`config.mk`:
```
export PLATFORM = asap7
export DESIGN_NAME = platform_field
export DESIGN_NICKNAME = d
export VERILOG_FILES = /design/src/rtl/platform_field.sv
export SDC_FILE = /design/constraint.sdc
export NUM_CORES = 1
export LEC_CHECK = 0
export ABC_CLOCK_PERIOD_IN_PS = 550
export BUFFER_PORTS_ARGS = -buffer_cell BUFx2_ASAP7_75t_R
export CELL_PAD_IN_SITES_DETAIL_PLACEMENT = 0
export CELL_PAD_IN_SITES_GLOBAL_PLACEMENT = 1
export CORE_MARGIN = 2.5
export CORE_UTILIZATION = 51
export CORNER = TC
export DETAILED_ROUTE_END_ITERATION = 12
export PLACE_DENSITY = 0.82
export SETUP_SLACK_MARGIN = 40.0
export SYNTH_ARGS = -nofsm -noshare
export SYNTH_HDL_FRONTEND = slang
export SYNTH_SLANG_ARGS = --single-unit
```
`constraint.sdc`:
```
# times in ps, capacitances in fF
create_clock -name clk_i -period 550 [get_ports clk_i]
set_input_delay 0 -clock clk_i [delete_from_list [all_inputs] [get_ports clk_i]]
set_output_delay 0 -clock clk_i [all_outputs]
set_load 5 [all_outputs]
```
`src/rtl/platform_field.sv`:
```
// platform_field: Doodle Jump platform slots - per-frame scroll, landing and recycle; per-pixel colour.
// Revision 1.0
`timescale 1ns/1ps
`default_nettype none

module platform_field #(
  parameter int          N_PLATFORMS = 8,
  parameter int          X_W         = 11,
  parameter int          Y_W         = 10,
  parameter int          SCREEN_W    = 1280,
  parameter int          SCREEN_H    = 720,
  parameter int          PLAT_W      = 96,
  parameter int          PLAT_H      = 16,
  parameter int          DOODLE_W    = 64,
  parameter int          SCROLL_LINE = 240,
  parameter int          MAX_SCROLL  = 15,
  parameter logic [15:0] LFSR_SEED   = 16'hACE1
) (
  input  logic                 clk_i,
  input  logic                 rst_ni,
  input  logic                 frame_tick_i,
  input  logic [X_W-1:0]       doodle_x_i,
  input  logic [Y_W-1:0]       doodle_y_i,
  input  logic                 doodle_falling_i,
  input  logic [X_W-1:0]       beam_x_i,
  input  logic [Y_W-1:0]       beam_y_i,
  output logic                 busy_o,
  output logic [3:0]           scroll_dy_o,
  output logic                 collision_o,
  output logic [Y_W-1:0]       ground_o,
  output logic [15:0]          score_o,
  output logic [2:0][3:0]      color_o,
  output logic                 is_transparent_o
);

  localparam int                IDX_W    = $clog2(N_PLATFORMS);
  localparam logic [IDX_W-1:0]  IDX_LAST = IDX_W'(N_PLATFORMS - 1);
  localparam logic [X_W-1:0]    X_MOD    = X_W'(SCREEN_W - PLAT_W);
  localparam logic [Y_W-1:0]    SCROLL_Y = Y_W'(SCROLL_LINE);
  localparam logic [Y_W-1:0]    MAX_Y    = Y_W'(MAX_SCROLL);
  localparam logic [3:0]        MAX_S    = 4'(MAX_SCROLL);
  localparam logic [2:0][3:0]   GREEN    = {4'h2, 4'hC, 4'h2};

  typedef enum logic [1:0] {
    S_IDLE    = 2'd0,
    S_SCROLL  = 2'd1,
    S_COLLIDE = 2'd2,
    S_RESPAWN = 2'd3
  } state_t;

  state_t             state_q;
  logic [IDX_W-1:0]   idx_q;
  logic [X_W-1:0]     x_q [N_PLATFORMS];
  logic [Y_W-1:0]     y_q [N_PLATFORMS];
  logic [X_W-1:0]     dx_q;
  logic [Y_W-1:0]     dy_q;
  logic               falling_q;
  logic [3:0]         scroll_q;
  logic               busy_q;
  logic               coll_q;
  logic [Y_W-1:0]     ground_q;
  logic [15:0]        score_q;
  logic [15:0]        lfsr_q;
  logic               transp_q;
  logic [2:0][3:0]    color_q;

  logic [3:0]         scroll_d;
  logic [Y_W-1:0]     gap;
  logic [15:0]        lfsr_d;
  logic [X_W-1:0]     sel_x;
  logic [Y_W-1:0]     sel_y;
  logic [Y_W-1:0]     scrolled_y;
  logic [Y_W:0]       feet;
  logic [Y_W:0]       plat_bot;
  logic [X_W:0]       doodle_r;
  logic [X_W:0]       plat_r;
  logic               hit;
  logic               offscreen;
  logic [Y_W-1:0]     wrapped_y;
  logic [X_W-1:0]     rnd_x;
  logic               last;
  logic               pix_hit;

  always_comb begin
    scroll_d = '0;
    gap      = '0;
    if (doodle_y_i < SCROLL_Y) begin
      gap      = SCROLL_Y - doodle_y_i;
      scroll_d = (gap > MAX_Y) ? MAX_S : gap[3:0];
    end
  end

  assign sel_x      = x_q[idx_q];
  assign sel_y      = y_q[idx_q];
  assign last       = (idx_q == IDX_LAST);
  assign scrolled_y = sel_y + Y_W'(scroll_q);

  // Feet are compared after the scroll so the doodle moves with the field.
  assign feet     = {1'b0, dy_q} + (Y_W+1)'(scroll_q);
  assign plat_bot = {1'b0, sel_y} + (Y_W+1)'(PLAT_H);
  assign doodle_r = {1'b0, dx_q} + (X_W+1)'(DOODLE_W);
  assign plat_r   = {1'b0, sel_x} + (X_W+1)'(PLAT_W);
  assign hit      = falling_q
                    && (doodle_r > {1'b0, sel_x})
                    && ({1'b0, dx_q} < plat_r)
                    && ({1'b0, sel_y} <= feet)
                    && (feet < plat_bot);

  assign offscreen = ({1'b0, sel_y} >= (Y_W+1)'(SCREEN_H));
  assign wrapped_y = sel_y - Y_W'(SCREEN_H);
  assign rnd_x     = lfsr_q[X_W-1:0] % X_MOD;
  assign lfsr_d    = {lfsr_q[0] ^ lfsr_q[2] ^ lfsr_q[3] ^ lfsr_q[5], lfsr_q[15:1]};

  always_ff @(posedge clk_i or negedge rst_ni) begin
    if (!rst_ni) begin
      state_q   <= S_IDLE;
      idx_q     <= '0;
      dx_q      <= '0;
      dy_q      <= '0;
      falling_q <= 1'b0;
      scroll_q  <= '0;
      busy_q    <= 1'b0;
      coll_q    <= 1'b0;
      ground_q  <= Y_W'(SCREEN_H);
      score_q   <= '0;
      lfsr_q    <= LFSR_SEED;
      for (int i = 0; i < N_PLATFORMS; i++) begin
        y_q[i] <= Y_W'(SCREEN_H - PLAT_H - i * (SCREEN_H / N_PLATFORMS));
        x_q[i] <= X_W'((i * 160) % (SCREEN_W - PLAT_W));
      end
    end else begin
      coll_q <= 1'b0;
      case (state_q)
        S_IDLE: begin
          // busy drops one cycle after the last slot so the frame spans 3N+1 cycles.
          if (busy_q) begin
            busy_q <= 1'b0;
          end else if (frame_tick_i) begin
            dx_q      <= doodle_x_i;
            dy_q      <= doodle_y_i;
            falling_q <= doodle_falling_i;
            scroll_q  <= scroll_d;
            busy_q    <= 1'b1;
            idx_q     <= '0;
            state_q   <= S_SCROLL;
          end
        end
        S_SCROLL: begin
          y_q[idx_q] <= scrolled_y;
          if (last) begin
            idx_q   <= '0;
            state_q <= S_COLLIDE;
          end else begin
            idx_q <= idx_q + IDX_W'(1);
          end
        end
        S_COLLIDE: begin
          if (hit) begin
            coll_q   <= 1'b1;
            ground_q <= sel_y;
            idx_q    <= '0;
            state_q  <= S_RESPAWN;
          end else if (last) begin
            idx_q   <= '0;
            state_q <= S_RESPAWN;
          end else begin
            idx_q <= idx_q + IDX_W'(1);
          end
        end
        S_RESPAWN: begin
          if (offscreen) begin
            y_q[idx_q] <= wrapped_y;
            x_q[idx_q] <= rnd_x;
            lfsr_q     <= lfsr_d;
            if (score_q != 16'hFFFF) begin
              score_q <= score_q + 16'd1;
            end
          end
          if (last) begin
            idx_q   <= '0;
            state_q <= S_IDLE;
          end else begin
            idx_q <= idx_q + IDX_W'(1);
          end
        end
        default: state_q <= S_IDLE;
      endcase
    end
  end

  always_comb begin
    pix_hit = 1'b0;
    for (int i = 0; i < N_PLATFORMS; i++) begin
      if ((x_q[i] <= beam_x_i)
          && ({1'b0, beam_x_i} < ({1'b0, x_q[i]} + (X_W+1)'(PLAT_W)))
          && (y_q[i] <= beam_y_i)
          && ({1'b0, beam_y_i} < ({1'b0, y_q[i]} + (Y_W+1)'(PLAT_H)))) begin
        pix_hit = 1'b1;
      end
    end
  end

  always_ff @(posedge clk_i or negedge rst_ni) begin
    if (!rst_ni) begin
      transp_q <= 1'b1;
      color_q  <= '0;
    end else begin
      transp_q <= !pix_hit;
      color_q  <= pix_hit ? GREEN : '0;
    end
  end

  assign busy_o           = busy_q;
  assign scroll_dy_o      = scroll_q;
  assign collision_o      = coll_q;
  assign ground_o         = ground_q;
  assign score_o          = score_q;
  assign color_o          = color_q;
  assign is_transparent_o = transp_q;

endmodule

`default_nettype wire

```
# After elaboration in Yosys (flattened, before gate mapping)
# Cells that the tools add are included.
op_classes:
  addsub: 25
  div: 1
  magnitude_cmp: 41
  eq_ne: 11
  n_mux: 42
  n_bitwise: 5
  n_reduce_logical: 40
op_table:
  columns: ["op", "n"]
  rows:
  - ["bitwise mux 80 bit", 2]
  - ["case mux 80 bit (2 select lines)", 1]
  - ["adder 11 x 7 -> 12 bit (second input constant)", 10]
  - ["less-than comparator 11 x 12 -> 1 bit", 9]
  - ["adder 10 x 5 -> 11 bit (second input constant)", 9]
  - ["bitwise mux 88 bit", 1]
  - ["<= comparator 11 bit", 8]
  - ["less-than comparator 10 x 11 -> 1 bit", 8]
  - ["<= comparator 10 bit", 8]
  - ["two-way mux 80 bit", 1]
  - ["two-way mux 10 bit", 4]
  - ["binary-select mux 11 bit (select 3 bit)", 1]
  - ["demux 11 bit (select 3 bit)", 1]
  - ["two-way mux 11 bit", 3]
  - ["binary-select mux 10 bit (select 3 bit)", 1]
  - ["demux 10 bit (select 3 bit)", 1]
  - ["logical AND 1 bit", 29]
  - ["adder 16 x 1 -> 16 bit (second input constant)", 1]
  - ["!= test 16 bit (second input constant)", 1]
  - ["> comparator 12 x 11 -> 1 bit", 1]
  - ["two-way mux 1 bit", 12]
  - ["two-way mux 2 bit", 6]
  - ["two-way mux 3 bit", 4]
  - ["adder 10 x 4 -> 11 bit", 1]
  - ["30 further kinds", 42]
word_totals:
  register_bits: 254
  output_inout_bits: 45
  word_cells: 196

# Longest topological paths before layout
depth:
  depth_word: 14
  ltp_mapped: 15
  mapped_depth_nobuf: 14

# Worst setup path before layout
# No wires, ideal clock.
synth_path:
  path_type: "flip-flop to flip-flop"
  start: "reg idx_q[1]"
  end: "reg y_q[49] in the netlist's numbering"
  setup_ps: 8.5
  arrival_ps: 522.1
  setup_slack_ps: 19.4
  stages_incl_launch_ff: 15
  period_less_slack_ps: 530.6
  cell_sequence: "DFFASRHQNx1 BUFx12f AND2x4 AND2x2 AO222x2 NOR3x1 INVx1 FAx1 FAx1 FAx1 AND4x1 AO21x1 XNOR2x2 AND3x1 AO21x1"
synth_between:
  elab_chain_len: 8
  word_cells_on_any_way: 18
  cone_classes: "add/sub (2); order compare (3); eq/ne (1); mux (9); bitwise (1); reduce/logical (2)"
synth_lines:
  columns: ["item", "line", "source"]
  rows:
  - ["start: declaration", "52", "logic [IDX_W-1:0] idx_q;"]
  - ["start signal: assignment", "154", "idx_q <= idx_q + IDX_W'(1);"]
  - ["start signal: assignment", "167", "idx_q <= idx_q + IDX_W'(1);"]
  - ["start signal: assignment", "183", "idx_q <= idx_q + IDX_W'(1);"]
  - ["NOT 3 -> 4 bit (not written as such) (*)", "94, 149, 172", null]
  - ["binary-select mux 10 bit (select 3 bit) (tied with other cells)", "94", "assign sel_y = y_q[idx_q];"]
  - ["two-way mux 10 bit (not written as such) or logical AND 1 bit (tied branches)", "94, 149, 172", null]
  - ["two-way mux 10 bit (on tied branches)", "94, 149, 172", null]
  - ["subtractor 10 bit or demux 10 bit (select 3 bit) (tied branches)", "110, 149, 172", null]
  - ["bitwise mux 80 bit", "172", "y_q[idx_q] <= wrapped_y;"]
  - ["two-way mux 80 bit", "171", "if (offscreen) begin"]
  - ["case mux 80 bit (2 select lines)", "133", "case (state_q)"]
  - ["end signal: indexed assignment", "128", "y_q[i] <= Y_W'(SCREEN_H - PLAT_H - i * (SCREEN_H / N_PLATFORMS));"]
  - ["end signal: indexed assignment", "149", "y_q[idx_q] <= scrolled_y;"]
  - ["end signal: indexed assignment", "172", null]
  - ["end: declaration", "54", "logic [Y_W-1:0] y_q [N_PLATFORMS];"]
# Mark *: on every way between the ends. The rest lies on a longest branch, timed or not. The select of a mux whose other input is x is not followed.
# A chain may end at the register's enable or synchronous reset.

# Final worst setup path
layout_path:
  start: "reg idx_q[1]"
  end: "reg ground_q[5] (netlist: ground_o[5])"
layout_between:
  elab_chain_len: 10
  word_cells_on_any_way: 18
  cone_classes: "add/sub (2); order compare (4); mux (6); bitwise (1); reduce/logical (5)"
layout_lines:
  columns: ["item", "line", "source"]
  rows:
  - ["NOT 3 -> 4 bit (not written as such) (*)", "93, 94", null]
  - ["binary-select mux 11 bit (select 3 bit)", "93", "assign sel_x = x_q[idx_q];"]
  - ["two-way mux 11 bit (not written as such) (2 in series)", "93", null]
  - ["adder 11 x 7 -> 12 bit or > comparator 12 x 11 -> 1 bit (tied branches)", "102, 104", null]
  - ["less-than comparator 11 x 12 -> 1 bit or logical AND 1 bit (tied branches)", "105, 104", null]
  - ["logical AND 1 bit", "105", "&& ({1'b0, dx_q} < plat_r)"]
  - ["logical AND 1 bit", "106", "&& ({1'b0, sel_y} <= feet)"]
  - ["logical AND 1 bit", "107", "&& (feet < plat_bot);"]
  - ["AND reduction 2 bit (no line)", null, null]
  - ["end signal: assignment", "124", "ground_q <= Y_W'(SCREEN_H);"]
  - ["end signal: assignment", "160", "ground_q <= sel_y;"]
  - ["end: declaration", "61", "logic [Y_W-1:0] ground_q;"]
# Marked as above.

==> metrics.cfg <==
[yosys]
synthesis.area_um2=324
post_synth_num_cell_types=55
async_reset_ff_share_pct=100
yosysSeqAreaShare_pct=28.7
yosys.area.top_type_share_pct=28.7
synth_area_leaders=DFFASRHQNx1 (29%), OA21x2 (7.1%), XNOR2x2 (6.1%), AO21x1 (5.6%), NAND2x1 (5.3%)
synth.avg_cell_area_um2=0.130
ys_ff_latch=245
synth_flop_cell=DFFASRHQNx1
netlist_instances=2488
yosysWarnings=1
synth_largest_area_cell=DFFASRHQNx1

[placement]
port_buffers=82
place_area_um2=341
dp_slack_ps=-7.24
dpl.hpwl_mm=6.75
gp_congestion=0.629

[timing]
final.setup.tns_ps=0
fin_crit_sh_pct=99.6
worst_slew_pin_slew_ps=164
layout_setup_ws_ps=1.97
rsz0062_at_grt=true
relSlewSlack_pct=48.9
fmaxAchievable_mhz=1820
finalSetupViolations=0
fin_skew_ps=9.06
period_needed_ps=548
final_hold_viol_count=0
slew_viol_final=0

[detailed_routing]
vias=26941
drc=0
firstDrtPassIters=5
detail_route.wl_per_cell_um=2.95
wl_mm=9.34
routed_via_density=8.52
drtIter0Drc=718
antenna_left=0

[final_layout]
nets=2971
antenna_cells=0
design_area_um2=366
drive_above_1_share_pct=43.9
area_delta_synth_final_pct=13.1
finish.utilization_pct=58.7

[worst_setup_path]
start_kind=flop
worstRegToRegCells=14
required_ps=616
path_class=reg -> reg
arrival_ps=614
cp-end-kind=flop
r2r_end=ground_o[5]
cp_max_fo=15
ff2ff_setup_slack_ps=2
timing.rr.start=idx_q[1]

[global_route]
global_route.usage.m2_pct=27.7
grt_use_m4_pct=4.64
overflow=0
grt_pass1_vias=22938
grt.busiest_layer=M2
grt.total_usage_pct=11.6
grt_max_degree=83
grt_pass1_wl_mm=13.4
m3_usage_pct=22.8

[clock_network]
cts_max_level=1
cts_sinks=245
clockRootBuffer=BUFx8
clock_latency_ps=89
cts_tree=done
path_clk_slew_ps=19
clock_path_buffers=3
cts_buffers=16

[power_and_ir_drop]
vdd_drop_max_mv=5.05
power_density_mw_per_mm2=15900
p_leak_nw=279

[floorplanning]
die_width_um=30.2
design.core.area_um2=624
num_io_pins=91
die_y_um=30.2
initial_core_util_pct=51.9
dieArea_um2=912
rows=92

[run_status]
status=finished, final reports clean

[hold_path]
hold_path.class=in -> async

[run]
max-cap-violations=0

## layer usage
metal	vias to the layer above	wire [µm]
M6	0	11
M5	10	210
M4	170	1550
M3	2300	4380
M2	15022	3200
M1	9439	-
M7	-	0
## cell families after synthesis
| group | synth area share (%) |
|---|---|
| other cells | 0.0270 |
| simple gates | 22.5 |
| buf+inv | 7.36 |
| xor+xnor | 8.27 |
| compound gates | 29.3 |
| fa+ha+maj | 3.86 |
| flops | 28.7 |
## area by class of cell
type / count / area (µm²)
clock buffer: 18 / 5.19
clock inverter: 10 / 1.37
fill: 3237 / 258
inverter: 150 / 6.79
multi-input combinational: 1874 / 209
sequential: 245 / 92.9
tap: 231 / 6.74
tie: 253 / 11.1
timing repair buffer: 381 / 33.5
## Yosys cell counts, drive strengths merged, types with 15 or more instances
cell,instances
DFFASRHQN,245
BUF,220
AOI21,60
OA211,56
XOR2,43
OAI21,32
OAI22,17
NOR2,71
OR2,76
XNOR2,124
AO22,47
AO32,26
OR5,16
AO221,46
NAND2,196
AO21,209
AND4,33
OR4,42
MAJ,89
OR3,80
INV,150
AND2,167
OA22,33
OA21,224
AOI221,15
AOI22,18
AND3,87
## power by group
part	switching [mW]	internal, mW
Clock	0.210	0.209
Combinational	2.02	2.15
Sequential	0.412	0.836
## repair_timing
action                                  CTS  global route
gates cloned                              7             9
hold buffers                            110             0
endpoints found under the setup margin  135           129
endpoints found under the hold margin    88             0
setup buffers                            37            26
pin swaps                                37            15
## flip-flops by register name, indices dropped and copies added, names as in the netlist, 2 cells and up
register / flops
ground_o: 10
lfsr_q: 16
dx_q: 11
x_q: 88
score_o: 16
dy_q: 10
y_q: 80
idx_q: 3
state_q: 2
scroll_dy_o: 4
## metrics by stage
| stage | std cells | hold slack (ps) | power (mW) |
|---|---|---|---|
| 2_1_floorplan | 2739 | -26.7 | 4.48 |
| 6_report | 3162 | 4.24 | 5.83 |
| 5_1_grt | 3162 | 2.22 | 5.98 |
| 4_1_cts | 3127 | 0.245 | 5.68 |
| 3_5_place_dp | 2945 | 18.8 | 5.07 |
| 3_3_place_gp | 2945 | 16.9 | 5.03 |
## placed cells by master, fill, tap and decap left out, drive strengths merged, types with 56 or more instances in the layout
cell,count
AND2,167
AND3,88
AO21,209
AOI21,60
BUF,399
DFFASRHQN,245
INV,158
MAJ,89
NAND2,198
NOR2,71
OA21,224
OA211,56
OR2,76
OR3,80
TIEHI,245
XNOR2,124
## how the worst max path moves through the flow
stage | startpoint | to | slack, ps | cells past startpoint
after floorplan | idx_q[1] | y_q[59] | 24 | 15
after global placement | idx_q[1] | y_q[55] | -4 | 15
after detailed placement | idx_q[1] | y_q[55] | -7 | 15
after CTS | idx_q[1] | ground_o[0] | 12 | 14
after global routing | idx_q[1] | ground_o[8] | -6 | 14
final | idx_q[1] | ground_o[5] | 2 | 14
## critical path, cell delays in order (launching register included)
cell and delay (ps):
DFFASRHQNx1 75, BUFx6f 32, BUFx4 42, OR2x2 35
NOR2x1 13, OR4x1 47, AND2x2 32, OA211x2 41
AO21x1 23, AO221x1 30, AO21x1 27, AO22x2 39
OR3x2 48, INVx5 14, OA21x2 23
Note: power is estimated with default switching activity, not from simulation.
